<file path="config.mk">
export PLATFORM = ihp-sg13g2
export DESIGN_NAME = multicycle_controller
export DESIGN_NICKNAME = d
export VERILOG_FILES = /design/src/rtl/multicycle_controller.sv
export SDC_FILE = /design/constraint.sdc
export NUM_CORES = 1
export LEC_CHECK = 0
export BUFFER_PORTS_ARGS = -buffer_cell sg13g2_buf_2
export CAP_MARGIN = 20
export CORE_AREA = 20 20 83 86
export CTS_CLUSTER_DIAMETER = 150
export DETAILED_ROUTE_END_ITERATION = 10
export DIE_AREA = 0 0 103 106
export PLACE_DENSITY = 0.75
export SETUP_SLACK_MARGIN = 0.4
export SLEW_MARGIN = 20
export SYNTH_ARGS = -nofsm -noshare
export SYNTH_HDL_FRONTEND = slang
export SYNTH_SLANG_ARGS = --single-unit
</file>
<file path="constraint.sdc">
create_clock -name clk -period 1.2 [get_ports clk]
set_input_delay 0.36 -clock clk [delete_from_list [all_inputs] [get_ports clk]]
set_output_delay 0.36 -clock clk [all_outputs]
set_load 0.05 [all_outputs]
</file>
<file path="src/rtl/multicycle_controller.sv">
// multicycle_controller: multicycle instruction-sequencing FSM.
// It latches the opcode on each accepted instruction and steps through
// DECODE, EXEC, MEM and WB, producing the datapath control strobes for
// each step. HALT and ERROR are absorbing until reset. MEM has a wait
// timeout that sends the controller to ERROR.
// Optional feature: define MCTRL_RETIRE_CNT_EN to add a 32-bit
// retired_cnt output that counts pc_write cycles.
module multicycle_controller #(
  parameter int unsigned ALU_OP_W = 3,
  parameter int unsigned TMO_W    = 4
) (
  input  logic                clk,
  input  logic                rst,
  input  logic [5:0]          opcode,
  input  logic                instr_valid,
  output logic                instr_ready,
  input  logic                zero_flag,
  input  logic                mem_ready,
  output logic [ALU_OP_W-1:0] ALU_op,
  output logic                sel_ALUScr_reg,
  output logic                sel_ALUScr_const,
  output logic                sel_PCSrc_plus1,
  output logic                sel_PCSrc_offset,
  output logic                sel_PCSrc_const,
  output logic                MemRead,
  output logic                MemWrite,
  output logic                sel_RegisterFile_in_alu,
  output logic                sel_RegisterFile_in_memory,
  output logic                sel_RegisterFile_in_shifter,
  output logic                sel_RegisterFileWriteDst_r2,
  output logic                sel_RegisterFileReadReg2_rd,
  output logic                RegisterFileWriteEn,
  output logic                pc_write,
  output logic                halted,
  output logic                err
`ifdef MCTRL_RETIRE_CNT_EN
  ,
  output logic [31:0]         retired_cnt
`endif
);

  typedef enum logic [2:0] {
    S_IDLE, S_DECODE, S_EXEC, S_MEM, S_WB, S_HALT, S_ERROR
  } state_t;

  typedef enum logic [3:0] {
    C_REG, C_IMM, C_SHIFT, C_STM, C_LDM, C_ILL, C_CJMP, C_JMP, C_HALT
  } iclass_t;

  // Last MEM wait cycle that may still complete: one short of 2^TMO_W-1.
  localparam logic [TMO_W-1:0] TMO_LAST = {{(TMO_W-1){1'b1}}, 1'b0};

  state_t           state_q, state_d;
  logic [5:0]       ir_q, ir_d;
  logic [TMO_W-1:0] tmo_q, tmo_d;
  iclass_t          iclass;

  // Instruction class decode of the latched opcode.
  always_comb begin
    iclass = C_ILL;
    if (ir_q[5:4] == 2'b00)      iclass = C_REG;
    else if (ir_q[5:4] == 2'b01) iclass = C_IMM;
    else if (ir_q[5:3] == 3'b100) iclass = C_SHIFT;
    else if (ir_q[5:3] == 3'b101) begin
      if (ir_q[2:1] == 2'b00)      iclass = C_STM;
      else if (ir_q[2:1] == 2'b01) iclass = C_LDM;
      else                         iclass = C_ILL;
    end
    else if (ir_q[5:3] == 3'b110) iclass = C_CJMP;
    else if (ir_q[5:2] == 4'b1110) iclass = C_JMP;
    else                          iclass = C_HALT;
  end

  // State, instruction register and timeout counter.
  always_ff @(posedge clk or posedge rst) begin
    if (rst) begin
      state_q <= S_IDLE;
      ir_q    <= '0;
      tmo_q   <= '0;
    end else begin
      state_q <= state_d;
      ir_q    <= ir_d;
      tmo_q   <= tmo_d;
    end
  end

  // Next-state logic and per-state control outputs.
  always_comb begin
    state_d                     = state_q;
    ir_d                        = ir_q;
    tmo_d                       = tmo_q;
    instr_ready                 = 1'b0;
    ALU_op                      = '0;
    sel_ALUScr_reg              = 1'b0;
    sel_ALUScr_const            = 1'b0;
    sel_PCSrc_plus1             = 1'b0;
    sel_PCSrc_offset            = 1'b0;
    sel_PCSrc_const             = 1'b0;
    MemRead                     = 1'b0;
    MemWrite                    = 1'b0;
    sel_RegisterFile_in_alu     = 1'b0;
    sel_RegisterFile_in_memory  = 1'b0;
    sel_RegisterFile_in_shifter = 1'b0;
    sel_RegisterFileWriteDst_r2 = 1'b0;
    sel_RegisterFileReadReg2_rd = 1'b0;
    RegisterFileWriteEn         = 1'b0;
    pc_write                    = 1'b0;
    halted                      = 1'b0;
    err                         = 1'b0;

    unique case (state_q)
      S_IDLE: begin
        instr_ready = 1'b1;
        if (instr_valid) begin
          ir_d    = opcode;
          state_d = S_DECODE;
        end
      end

      S_DECODE: begin
        tmo_d = '0;
        unique case (iclass)
          C_STM, C_LDM: state_d = S_MEM;
          C_HALT:       state_d = S_HALT;
          C_ILL:        state_d = S_ERROR;
          default:      state_d = S_EXEC;
        endcase
      end

      S_EXEC: begin
        unique case (iclass)
          C_REG: begin
            sel_ALUScr_reg = 1'b1;
            ALU_op         = ir_q[ALU_OP_W-1:0];
            state_d        = S_WB;
          end
          C_IMM: begin
            sel_ALUScr_const = 1'b1;
            ALU_op           = ir_q[ALU_OP_W-1:0];
            state_d          = S_WB;
          end
          C_SHIFT: state_d = S_WB;
          C_CJMP: begin
            pc_write         = 1'b1;
            sel_PCSrc_offset = zero_flag;
            sel_PCSrc_plus1  = ~zero_flag;
            state_d          = S_IDLE;
          end
          C_JMP: begin
            pc_write        = 1'b1;
            sel_PCSrc_const = 1'b1;
            state_d         = S_IDLE;
          end
          default: state_d = S_ERROR;
        endcase
      end

      S_MEM: begin
        sel_ALUScr_const = 1'b1;
        if (iclass == C_STM) begin
          MemWrite                    = 1'b1;
          sel_RegisterFileReadReg2_rd = 1'b1;
        end else begin
          MemRead                     = 1'b1;
          sel_RegisterFile_in_memory  = 1'b1;
          sel_RegisterFileWriteDst_r2 = 1'b1;
        end
        // A completion on the last allowed cycle takes priority over the timeout.
        if (mem_ready) begin
          if (iclass == C_STM) begin
            pc_write        = 1'b1;
            sel_PCSrc_plus1 = 1'b1;
            state_d         = S_IDLE;
          end else begin
            state_d = S_WB;
          end
        end else if (tmo_q == TMO_LAST) begin
          state_d = S_ERROR;
        end else begin
          tmo_d = tmo_q + 1'b1;
        end
      end

      S_WB: begin
        RegisterFileWriteEn = 1'b1;
        pc_write            = 1'b1;
        sel_PCSrc_plus1     = 1'b1;
        unique case (iclass)
          C_SHIFT: sel_RegisterFile_in_shifter = 1'b1;
          C_LDM: begin
            sel_RegisterFile_in_memory  = 1'b1;
            sel_RegisterFileWriteDst_r2 = 1'b1;
          end
          default: sel_RegisterFile_in_alu = 1'b1;
        endcase
        state_d = S_IDLE;
      end

      S_HALT:  halted = 1'b1;
      S_ERROR: err    = 1'b1;
      default: state_d = S_ERROR;
    endcase
  end

`ifdef MCTRL_RETIRE_CNT_EN
  logic [31:0] retired_cnt_q, retired_cnt_d;

  // Count every cycle that updates the PC; wraps naturally at 2^32.
  always_comb begin
    retired_cnt_d = retired_cnt_q + {31'd0, pc_write};
  end

  // Retirement counter register.
  always_ff @(posedge clk or posedge rst) begin
    if (rst) retired_cnt_q <= '0;
    else     retired_cnt_q <= retired_cnt_d;
  end

  assign retired_cnt = retired_cnt_q;
`endif

endmodule

</file>
## Yosys cells after proc, flatten, opt, wreduce, memory -nomap -nowiden

Cells that the tools add are included.

- Bits of input ports: 11
- Flip-flop bits (word level): 13
- Output and inout port bits: 20

- Bitwise logic cells: 2
- Reductions and logical operators: 14
- Mux-type cells: 47
- Add/sub/neg operators: 1
- Eq/ne operators: 25

Operator list:

| operator | number |
|---|---|
| 2-to-1 mux 4 bit | 8 |
| 2-to-1 mux 1 bit | 24 |
| 2-to-1 mux 3 bit | 7 |
| equality test 3 bit (second input constant) | 6 |
| one-hot mux 3 bit (6 select lines) | 1 |
| equality test 4 x 3 -> 1 bit (second input constant) | 4 |
| equality test 4 bit (second input constant) | 3 |
| OR reduction 2 bit | 5 |
| one-hot mux 3 bit (3 select lines) | 1 |
| equality test 4 x 2 -> 1 bit (second input constant) | 2 |
| one-hot mux 4 bit (2 select lines) | 1 |
| equality test 3 x 2 -> 1 bit (second input constant) | 2 |
| inequality test 2 bit (second input constant) | 3 |
| one-hot mux 1 bit (3 select lines) | 2 |
| one-hot mux 3 bit (2 select lines) | 1 |
| AND reduction 3 bit | 2 |
| adder 4 x 1 -> 4 bit (second input constant) | 1 |
| equality test 2 x 1 -> 1 bit (second input constant) | 2 |
| equality test 4 x 1 -> 1 bit (second input constant) | 1 |
| zero test 2 bit | 2 |
| zero test 4 bit | 1 |
| one-hot mux 1 bit (2 select lines) | 2 |
| equality test 3 x 1 -> 1 bit (second input constant) | 1 |
| zero test 3 bit | 1 |
| other kinds (5) | 6 |

## Logic depth before layout (Yosys ltp)

Gate-level depths: netlist (run 1).

- Depth after elaboration: 11
- Gate-level depth with buffers: 7
- Depth with buffers taken out: 5

## Worst setup path after synthesis (run 1)

No wires, ideal clock.

- Path kind: flip-flop to output port
- From: register state_q[2]
- To: output port sel_RegisterFile_in_memory
- Data arrival time: 1.802 ns
- Stages on the path, launching flop included: 6
- Setup slack: -0.962 ns
- Cells stage by stage: dfrbpq_1 -> inv_1 -> nor3_1 -> nand3_1 -> a21oi_1 -> buf_1

- Word-level cells in the longest chain between the ends: 2
- Elaborated cells on any way between the ends: 3

RTL lines:

| item | RTL line | text |
|---|---|---|
| start: declaration | 53 | `state_t state_q, state_d;` |
| start signal: assignment | 81 | `state_q <= state_d;` |
| equality test 3 bit / equality test 3 x 2 -> 1 bit (equally long branches) | n/a |  |
| one-hot mux 1 bit (2 select lines) * | n/a |  |
| end: declaration | 28 | `output logic sel_RegisterFile_in_memory,` |

Mark *: on every way between the ends. The rest lies on a longest branch, timed or not.

## Final worst setup path (run 1)

- From: register state_q[1]
- To: output port sel_PCSrc_plus1

- Word-level cells in the longest chain between the ends: 2
- Elaborated cells on any way between the ends: 4

RTL lines:

| item | RTL line | text |
|---|---|---|
| equality test 3 bit / equality test 3 x 2 -> 1 bit (equally long branches) | 111 | `unique case (state_q)` |
| one-hot mux 1 bit (3 select lines) * | 111 |  |
| end: declaration | 22 | `output logic sel_PCSrc_plus1,` |

Marks and branches as above.

==> results of run 1 <==
kinds of logic after synthesis:
group	share of synthesized area, %
buffers and inverters	7.20
DFF	40.1
and+or+nand+nor	28.7
muxes	6.86
AOI/OAI and AO/OA	17.1
repair_timing:
item,CTS,global route
setup buffers,9,9
pin swaps,9,16
endpoints found under the setup margin,33,33
resized for setup,58,34
report_power, final:
| part | internal, mW | switching (mW) |
|---|---|---|
| clock network | 0.0532 | 0.103 |
| registers | 0.851 | 0.122 |
| logic | 0.980 | 1.02 |
worst reg2reg max path, stage delays in order (launching register included):
cell and delay [ns]:
dfrbpq_2 0.23, buf_8 0.08, buf_1 0.09, buf_16 0.09, nor3_2 0.14, buf_1 0.10
buf_1 0.07, buf_2 0.08, nand2_2 0.13, mux2_1 0.17
sequential cells by signal, indices dropped and copies added, names as in the netlist:
signal,count
ir_q,6
tmo_q,4
state_q,3
Yosys cell counts:
cell	instances	area share, %
and4_1	1	0.91
dfrbpq_1	13	40
buf_4	1	0.91
nand3_1	3	1.7
nor2b_1	2	1.1
a21oi_1	8	4.6
nor3_2	3	3.1
a221oi_1	1	0.91
o21ai_1	9	5.1
nand2_2	1	0.69
mux2_1	6	6.9
nand2b_1	4	2.3
a21o_1	7	5.6
nor3_1	9	5.1
nand2_1	10	4.6
buf_1	3	1.4
and2_1	5	2.9
or2_1	1	0.57
inv_1	10	3.4
a21oi_2	1	0.91
nor4_1	1	0.69
nand2b_2	1	0.91
nor2_1	9	4.1
buf_8	1	1.5
worst paths after layout:
| kind | startpoint | endpoint | slack, ns | depth (start not counted) |
|---|---|---|---|---|
| min in group asynchronous | rst | ir_q[5] | 0.49 | 2 |
| worst max register to register | state_q[1] | ir_q[3] | -0.10 | 9 |
| max in group asynchronous | rst | tmo_q[1] | 0.49 | 3 |
| worst min register to register | tmo_q[0] | tmo_q[0] | 0.32 | 1 |
| worst max-delay path | state_q[1] | sel_PCSrc_plus1 | -0.25 | 7 |
| worst min-delay path | tmo_q[0] | tmo_q[0] | 0.32 | 1 |
metrics by stage:
stage | std cells | area, sq um | total power, mW
finish | 181 | 2760 | 3.13
global route | 181 | 2760 | 3.28
CTS | 172 | 2520 | 2.80
detailed placement | 159 | 2060 | 2.22
global placement | 159 | 2060 | 2.19
floorplan | 110 | 1690 | 1.88
routing by layer:
metal   vias up  part of all wire, %  global-route usage, %
Metal5        -                    0                      0
Metal4        0                   11                  0.690
Metal3       82                   35                   7.64
Metal2      499                   55                   18.6
Metal1      526                    -                      -
final cells by class:
cell class                 instances  area share (%)
sequential                        13            23.5
clock buffer                       3           0.986
multi-input combinational         82            35.8
timing repair buffer              72            37.2
inverter                          10            2.30
clock inverter                     1           0.197
==> load_flow_metrics.sql, run 1 <==
INSERT INTO impl_metrics (metric_group, metric, value, unit) VALUES
('route', 'overall_routed_net_length', '5160', 'um'),
('finish', 'fin_util', '73.1', '%'),
('finish', 'nNetsFinal', '193', ''),
('finish', 'antenna_cells_inserted', '0', ''),
('run', 'maxCapViolations', '0', ''),
('worst_setup_path', 'critPathCaptureType', 'output pin', ''),
('route', 'wl_per_cell', '28.5', 'um'),
('route', 'drc', '0', ''),
('route', 'metal2Wirelength', '2810', 'um'),
('clock_network', 'clock_insertion_delay_at_the_later_pin_of_the_skew_report', '0.19', 'ns'),
('sta', 'fin_ws', '-0.249', 'ns'),
('run_status', 'violations', 'setup timing', ''),
('clock_network', 'cts-buffers-inserted', '3', ''),
('route', 'dr.first_iter.drc_count', '107', ''),
('floorplanning', 'number_of_well_taps', '0', ''),
('finish', 'most_common_cell_after_layout_fill_and_taps_aside', 'buf_2', ''),
('sta', 'rsz0062_at_grt', 'yes', ''),
('clock_network', 'clock_tree.buffer_depth', '2', ''),
('pwr', 'irDropWorstVdd', '7.28', 'mV'),
('pwr', 'power.leakage', '95.1', 'nW'),
('floorplanning', 'fp.dieArea', '10900', 'sq um'),
('global_routing', 'grt.overflow.total', '0', ''),
('run_status', 'outcome', 'complete, but fails checks', ''),
('worst_setup_path', 'path_delay_family', 'buffers and inverters', ''),
('finish', 'final_cell_mix', 'buf_2 (28), buf_8 (24), buf_1 (18), nor3_2 (12), o21ai_1 (9)', ''),
('sta', 'fin_worst_hold_slack', '0.319', 'ns'),
('global_routing', 'grt_antenna_before_repair', '0', ''),
('worst_setup_path', 'timing.critical_path.buf_inv', '4', ''),
('placed_design', 'place_ws', '-0.00950', 'ns'),
('worst_setup_path', 'worst_ep_arrival_time', '1.09', 'ns'),
('global_routing', 'first_global_vias', '1048', ''),
('clock_network', 'cts_tree', 'done', ''),
('floorplanning', 'core_region_area', '3770', 'sq um'),
('route', 'metal4_wirelength', '550', 'um'),
('worst_setup_path', 'start_kind', 'register', ''),
('sta', 'report.final.hold_viol_count', '0', ''),
('placed_design', 'portBuffers', '30', ''),
('sta', 'max_freq', '0.690', 'GHz'),
('yosys', 'warning_count_from_the_yosys_run', '1', ''),
('worst_setup_path', 'path_cells', 'buf_8, nor3_2, buf_2, buf_8, a21oi_2, o21ai_1, buf_4', ''),
('sta', 'final.period_utilization', '121', '%'),
('yosys', 'postSynthCellCount', '110', ''),
('route', 'num_vias', '1107', ''),
('sta', 'finClkSkew', '0.00539', 'ns'),
('min_path', 'hold_class', 'register to register', ''),
('clock_network', 'clk_pin_slew_worst_paths', '0.08', 'ns'),
('global_routing', 'grt_first_pass_wirelength', '7250', 'um'),
('sta', 'setup-tns-final', '-3.86', 'ns'),
('global_routing', 'grt_max_degree', '9', ''),
('route', 'drt_pass1_iterations', '4', ''),
('route', 'postRouteAntennaNets', '0', ''),
('finish', 'fill_cells', '169', ''),
('floorplanning', 'chipWidth', '103', 'um'),
('clock_network', 'clock-root-buffer', 'buf_2', ''),
('clock_network', 'cts_max_level', '1', ''),
('finish', 'post_route_cells_drive_above_1_share', '56.9', '%'),
('yosys', 'yosys.cell_types.count', '24', ''),
('yosys', 'ys_seq_elements', '13', ''),
('clock_network', 'cts_sink_cnt', '13', ''),
('placed_design', 'finalWeightedCongestion', '0.551', ''),
('worst_setup_path', 'setup.worst_path.class', 'register to output pin', ''),
('sta', 'layout_min_cycle_time', '1.45', 'ns'),
('sta', 'final-setup-viol-count', '25', ''),
('floorplanning', 'design.portCount', '31', ''),
('worst_setup_path', 'worstPathMaxFanout', '4', ''),
('worst_setup_path', 'slowest_delay', '0.23', 'ns'),
('yosys', 'synth_area_per_cell', '14.4', 'sq um'),
('global_routing', 'grt.total_usage', '6.27', '%'),
('finish', 'growth_of_design_area_from_synthesis_to_finish', '73.8', '%'),
('sta', 'fanout_violations', '0', ''),
('clock_network', 'hold_buffers', '0', '');
Note: power is estimated with default switching activity, not from simulation.
==> run 2: changes to the inputs <==
--- a/config.mk
+++ b/config.mk
@@ -12,6 +12,7 @@
 export DETAILED_ROUTE_END_ITERATION = 10
 export DIE_AREA = 0 0 103 106
 export PLACE_DENSITY = 0.75
+export REMOVE_ABC_BUFFERS = 1
 export SETUP_SLACK_MARGIN = 0.4
 export SLEW_MARGIN = 20
 export SYNTH_ARGS = -nofsm -noshare
==> run 2 against run 1 <==
Net effect:
- the run still ends with setup timing unresolved
- via count is 2.6% lower
- critical path type unchanged
- highest routed layer unchanged
- wire length fell by 8.9%
- count of clock-buffer cells in the layout is the same
- flip-flop and latch count is the same
- die area stayed put
- sequential power is 3.2% lower
- maximum frequency rose by 3.2%
- non-clock buffer count is 4 higher
==> load_flow_metrics.sql, run 2 (same netlist as run 1, synthesis figures left out) <==
INSERT INTO impl_metrics (metric_group, metric, value, unit) VALUES
('finish', 'growth_of_design_area_from_synthesis_to_finish', '68.6', '%'),
('sta', 'fanout_violations', '0', ''),
('floorplanning', 'start_util', '42.1', '%'),
('placed_design', 'place_hpwl', '3140', 'um'),
('route', 'postRouteAntennaNets', '0', ''),
('global_routing', 'grt_max_degree', '9', ''),
('global_routing', 'grt.overflow.total', '0', ''),
('finish', 'multi_input_area', '947', 'sq um'),
('route', 'wl_metal3', '1790', 'um'),
('route', 'metal4_wirelength', '210', 'um'),
('route', 'overall_routed_net_length', '4700', 'um'),
('floorplanning', 'chipWidth', '103', 'um'),
('clock_network', 'cts_sink_cnt', '13', ''),
('route', 'drc', '0', ''),
('sta', 'timing.slew.headroom', '90.4', '%'),
('floorplanning', 'number_of_well_taps', '0', ''),
('finish', 'fill_cells', '175', ''),
('sta', 'setup-tns-final', '-2.68', 'ns'),
('route', 'drt_pass1_iterations', '4', ''),
('worst_setup_path', 'required', '0.84', 'ns'),
('sta', 'finClkSkew', '0.0102', 'ns'),
('floorplanning', 'die_y', '106', 'um'),
('clock_network', 'clock_tree.buffer_depth', '2', ''),
('sta', 'max_freq', '0.713', 'GHz'),
('route', 'wl_per_cell', '25.4', 'um'),
('finish', 'largest_register_ffs', '6', ''),
('global_routing', 'grt_first_pass_wirelength', '6910', 'um'),
('sta', 'fin_ws', '-0.203', 'ns'),
('placed_design', 'finalWeightedCongestion', '0.544', ''),
('run', 'maxCapViolations', '0', ''),
('floorplanning', 'design.portCount', '31', ''),
('placed_design', 'portBuffers', '30', ''),
('route', 'num_vias', '1078', ''),
('placed_design', 'dpl-instance-area', '2010', 'sq um'),
('worst_setup_path', 'setup.worst_path.class', 'register to output pin', ''),
('finish', 'final_cell_mix', 'buf_1 (29), buf_2 (23), buf_8 (23), nor3_2 (10)', ''),
('floorplanning', 'fp-row-count', '16', ''),
('worst_setup_path', 'worst_ep_arrival_time', '1.04', 'ns'),
('clock_network', 'clock-root-buffer', 'buf_2', ''),
('sta', 'final-setup-viol-count', '19', ''),
('route', 'metal2Wirelength', '2700', 'um'),
('worst_setup_path', 'critPathCaptureType', 'output pin', ''),
('global_routing', 'first_global_vias', '1008', ''),
('clock_network', 'clock_insertion_delay_at_the_later_pin_of_the_skew_report', '0.19', 'ns'),
('pwr', 'powerDensity', '1110', 'nW/um^2'),
('pwr', 'power.leakage', '96.6', 'nW'),
('sta', 'fin_worst_hold_slack', '0.320', 'ns'),
('pwr', 'irDropWorstVdd', '10.3', 'mV'),
('sta', 'rsz0062_at_grt', 'yes', ''),
('finish', 'nNetsFinal', '197', ''),
('clock_network', 'cts_tree', 'done', ''),
('placed_design', 'place_ws', '-0.00803', 'ns'),
('clock_network', 'cts_max_level', '1', ''),
('floorplanning', 'fp.dieArea', '10900', 'sq um'),
('clock_network', 'hold_buffers', '0', ''),
('worst_setup_path', 'start_kind', 'register', ''),
('clock_network', 'clk_pin_slew_worst_paths', '0.09', 'ns'),
('finish', 'registers.top_by_ff_count', 'ir_q', ''),
('min_path', 'hold_class', 'register to register', ''),
('route', 'dr.first_iter.drc_count', '85', ''),
('route', 'routed_via_density', '5.83', ''),
('run_status', 'violations', 'setup timing', ''),
('finish', 'most_common_cell_after_layout_fill_and_taps_aside', 'buf_1', ''),
('sta', 'maxSlewViolCount', '0', ''),
('clock_network', 'cts-buffers-inserted', '3', ''),
('finish', 'seqCellArea', '644', 'sq um'),
('global_routing', 'grt_antenna_before_repair', '0', ''),
('finish', 'fin_util', '70.9', '%'),
('sta', 'final.period_utilization', '117', '%'),
('sta', 'report.final.hold_viol_count', '0', ''),
('run_status', 'outcome', 'complete, but fails checks', ''),
('global_routing', 'grt.total_usage', '5.87', '%'),
('worst_setup_path', 'worstPathMaxFanout', '3', ''),
('finish', 'post_route_cells_drive_above_1_share', '45.4', '%'),
('sta', 'tightestPinTransition', '0.241', 'ns'),
('sta', 'layout_min_cycle_time', '1.40', 'ns'),
('finish', 'antenna_cells_inserted', '0', ''),
('floorplanning', 'core_region_area', '3770', 'sq um'),
('finish', 'layout.cell_area.non_filler', '2680', 'sq um'),
('finish', 'top_regs', 'ir_q: 6 flops, tmo_q: 4 flops, state_q: 3 flops', '');
run 2: cell types whose count changed in the layout (fill, tap and decap cells not counted), moves of 3 or more:
cell	before	now
buf_2	28	23
dfrbpq_1	6	9
dfrbpq_2	7	4
buf_1	18	29
run 2: report_power, final:
| part | switching, mW | internal [mW] | total [mW] |
|---|---|---|---|
| logic | 0.974 | 0.897 | 1.87 |
| clock network | 0.101 | 0.0532 | 0.154 |
| registers | 0.102 | 0.841 | 0.943 |
| total | 1.18 | 1.79 | 2.97 |
run 2: timing repair:
item,CTS,global route
pin swaps,13,4
gates resized for setup,67,17
setup buffers,12,6
setup endpoints to repair,33,33
run 2: final cells by class:
cell class	instances	share of cell area (%)
Inverter	10	2.24
Clock buffer	3	1.02
Timing Repair Buffer	76	37.1
Clock inverter	1	0.203
Multi-Input combinational cell	82	35.4
Sequential cell	13	24.1
run 2: path summary, 6_finish.rpt:
check | startpoint | to | slack [ns] | cells after the start
min in group asynchronous | rst | ir_q[1] | 0.49 | 2
worst min-delay path | tmo_q[0] | tmo_q[0] | 0.32 | 1
worst max register to register | state_q[0] | state_q[2] | -0.03 | 9
worst max-delay path | state_q[2] | pc_write | -0.20 | 7
worst min register to register | tmo_q[0] | tmo_q[0] | 0.32 | 1
max in group asynchronous | rst | state_q[0] | 0.51 | 3
run 2: worst max-delay path: stages, from the launching register on:
cell and delay (ns):
dfrbpq_2 0.22, nand2b_2 0.11, or2_1 0.13, nor3_2 0.10, a21oi_2 0.10, buf_1 0.09, nand2_2 0.04, buf_8 0.08
run 2: metrics by stage:
stage	std cells	power, mW
after floorplan	105	1.73
after global placement	163	2.14
after detailed placement	163	2.17
after CTS	179	2.79
after global routing	185	3.12
final	185	2.97
run 2: metal layers:
metal	share of wire [%]	track usage [%]
Metal5	0	0
Metal4	4.5	0
Metal3	38	7.80
Metal2	57	17.1
==> run 3: changes to the inputs <==
--- a/config.mk
+++ b/config.mk
@@ -7,10 +7,10 @@
 export LEC_CHECK = 0
 export BUFFER_PORTS_ARGS = -buffer_cell sg13g2_buf_2
 export CAP_MARGIN = 20
-export CORE_AREA = 20 20 83 86
+export CORE_AREA = 18 18 81 84
 export CTS_CLUSTER_DIAMETER = 150
 export DETAILED_ROUTE_END_ITERATION = 10
-export DIE_AREA = 0 0 103 106
+export DIE_AREA = 0 0 99 102
 export PLACE_DENSITY = 0.75
 export REMOVE_ABC_BUFFERS = 1
 export SETUP_SLACK_MARGIN = 0.4
==> run 3 against run 2 <==
Net effect:
- the run still ends with setup timing unresolved
- sequential power up 2.2%
- clock skew down 0.0088 ns
- maximum frequency down 4.1%
- count of clock-buffer cells in the layout unchanged
- largest cell class unchanged
- largest power group unchanged
- clock power down 6%
- worst setup slack worse by 0.059 ns
==> load_flow_metrics.sql, run 3 (same netlist as run 1, synthesis figures left out) <==
INSERT INTO impl_metrics (metric_group, metric, value, unit) VALUES
('clock_network', 'cts-buffers-inserted', '3', ''),
('floorplanning', 'core_region_area', '4010', 'sq um'),
('global_routing', 'grt_max_degree', '9', ''),
('placed_design', 'portBuffers', '30', ''),
('placed_design', 'placed_cells_incl_taps', '160', ''),
('finish', 'antenna_cells_inserted', '0', ''),
('worst_setup_path', 'setup.worst_path.class', 'register to output pin', ''),
('sta', 'tightestPinTransition', '0.209', 'ns'),
('clock_network', 'clock_tree.buffer_depth', '2', ''),
('route', 'dr.first_iter.drc_count', '89', ''),
('global_routing', 'first_global_vias', '1014', ''),
('sta', 'final-setup-viol-count', '20', ''),
('sta', 'finClkSkew', '0.00135', 'ns'),
('route', 'drc', '0', ''),
('worst_setup_path', 'required', '0.84', 'ns'),
('finish', 'post_route_cells_drive_above_1_share', '46.5', '%'),
('clock_network', 'cts_tree', 'done', ''),
('sta', 'rsz0062_at_grt', 'yes', ''),
('run_status', 'outcome', 'complete, but fails checks', ''),
('finish', 'final_cells', '185', ''),
('placed_design', 'place_hpwl', '3150', 'um'),
('route', 'num_vias', '1081', ''),
('finish', 'fill_cells', '190', ''),
('pwr', 'power.leakage', '110', 'nW'),
('run', 'maxCapViolations', '0', ''),
('route', 'drt_pass1_iterations', '4', ''),
('finish', 'top_regs', 'ir_q: 6 flops, tmo_q: 4 flops, state_q: 3 flops', ''),
('clock_network', 'clk_pin_slew_worst_paths', '0.08', 'ns'),
('placed_design', 'finalWeightedCongestion', '0.459', ''),
('route', 'wl_per_cell', '25.2', 'um'),
('clock_network', 'cts_max_level', '1', ''),
('route', 'overall_routed_net_length', '4660', 'um'),
('sta', 'fin_ws', '-0.262', 'ns'),
('global_routing', 'grt.total_usage', '6.25', '%'),
('global_routing', 'grt_antenna_before_repair', '0', ''),
('floorplanning', 'die_y', '102', 'um'),
('sta', 'timing.slew.headroom', '91.7', '%'),
('floorplanning', 'number_of_well_taps', '0', ''),
('route', 'wl_metal3', '1670', 'um'),
('clock_network', 'clock_insertion_delay_at_the_later_pin_of_the_skew_report', '0.18', 'ns'),
('pwr', 'irDropWorstVdd', '12.0', 'mV'),
('finish', 'nNetsFinal', '197', ''),
('pwr', 'powerDensity', '1110', 'nW/um^2'),
('global_routing', 'grt.overflow.total', '0', ''),
('floorplanning', 'start_util', '39.6', '%'),
('floorplanning', 'fp-row-count', '17', ''),
('route', 'routed_via_density', '5.84', ''),
('sta', 'maxSlewViolCount', '0', ''),
('sta', 'report.final.hold_viol_count', '0', ''),
('finish', 'growth_of_design_area_from_synthesis_to_finish', '72.5', '%'),
('worst_setup_path', 'worst_ep_arrival_time', '1.10', 'ns'),
('finish', 'most_common_cell_after_layout_fill_and_taps_aside', 'buf_1', ''),
('global_routing', 'grt_first_pass_wirelength', '6920', 'um'),
('sta', 'layout_min_cycle_time', '1.46', 'ns'),
('sta', 'max_freq', '0.684', 'GHz'),
('worst_setup_path', 'start_kind', 'register', ''),
('route', 'metal4_wirelength', '302', 'um'),
('clock_network', 'cts_sink_cnt', '13', ''),
('floorplanning', 'fp.dieArea', '10100', 'sq um'),
('finish', 'final_cell_mix', 'buf_1 (27), buf_2 (23), buf_8 (20), nor3_2 (9), o21ai_1 (9)', ''),
('sta', 'final.period_utilization', '122', '%'),
('run_status', 'violations', 'setup timing', ''),
('route', 'postRouteAntennaNets', '0', ''),
('floorplanning', 'chipWidth', '99', 'um'),
('finish', 'registers.top_by_ff_count', 'ir_q', ''),
('clock_network', 'clock-root-buffer', 'buf_2', ''),
('worst_setup_path', 'worstPathMaxFanout', '4', ''),
('finish', 'largest_register_ffs', '6', ''),
('sta', 'fanout_violations', '0', ''),
('finish', 'fin_util', '68.3', '%'),
('route', 'metal2Wirelength', '2680', 'um'),
('min_path', 'hold_class', 'register to register', ''),
('floorplanning', 'design.portCount', '31', ''),
('worst_setup_path', 'critPathCaptureType', 'output pin', ''),
('sta', 'fin_worst_hold_slack', '0.319', 'ns');
## run 3: cell count changes in the layout (fill, tap and decap cells not counted), moves of 2 or more
cell	previous run	this run
buf_1	29	27
buf_16	0	2
buf_4	4	7
buf_8	23	20
inv_2	3	1
## run 3: area by class of cell
class / count / area, sq um / area share [%]
clock buffers: 3 / 27.2 / 0.994
clock inverters: 1 / 5.44 / 0.199
inverters: 10 / 74.4 / 2.72
multi-input cells: 82 / 943 / 34.5
flip-flops and latches: 13 / 646 / 23.6
repair buffers: 76 / 1040 / 38.0
## run 3: metal layers
layer | GRT usage (%) | vias up | share of wire (%)
Metal5 | 0 | - | 0
Metal4 | 0.235 | 0 | 6.5
Metal3 | 8.18 | 59 | 36
Metal2 | 17.6 | 486 | 58
Metal1 | - | 536 | -
## run 3: what timing repair did
action / in CTS / in global routing
setup endpoints to repair: 33 / 33
hold buffers: 0 / 0
resized for setup: 73 / 20
setup buffers: 14 / 7
pin swaps: 15 / 11
## run 3: worst max-delay path, stage by stage, from the launching register on
cell,delay [ns]
dfrbpq_2,0.22
buf_1,0.09
buf_8,0.08
nor3_2,0.13
buf_2,0.13
inv_4,0.03
nor4_2,0.12
buf_8,0.13
## run 3: path summary, 6_finish.rpt
check / startpoint / endpoint / slack [ns] / cells past startpoint
worst max-delay path: state_q[0] / sel_RegisterFile_in_shifter / -0.26 / 7
worst min-delay path: tmo_q[0] / tmo_q[0] / 0.32 / 1
worst max register to register: state_q[0] / ir_q[0] / 0.06 / 8
worst min register to register: tmo_q[0] / tmo_q[0] / 0.32 / 1
max in group asynchronous: rst / tmo_q[2] / 0.53 / 3
min in group asynchronous: rst / ir_q[4] / 0.55 / 2
## run 3: report_power, final
group | total (mW) | internal [mW] | switching [mW]
clock | 0.145 | 0.0529 | 0.0916
combinational | 1.93 | 0.953 | 0.977
sequential | 0.964 | 0.847 | 0.118
total | 3.04 | 1.85 | 1.19
## run 3: through the flow
stage | TNS [ns] | instance area (sq um) | total power, mW | setup slack, ns
floorplan | -6.14 | 1530 | 1.73 | -0.943
global route | -4.63 | 2740 | 3.19 | -0.317
global placement | -0.00561 | 2000 | 2.12 | -0.00561
CTS | -2.33 | 2550 | 2.84 | -0.201
detailed placement | -0.108 | 2000 | 2.16 | -0.0453
finish | -3.34 | 2740 | 3.04 | -0.262
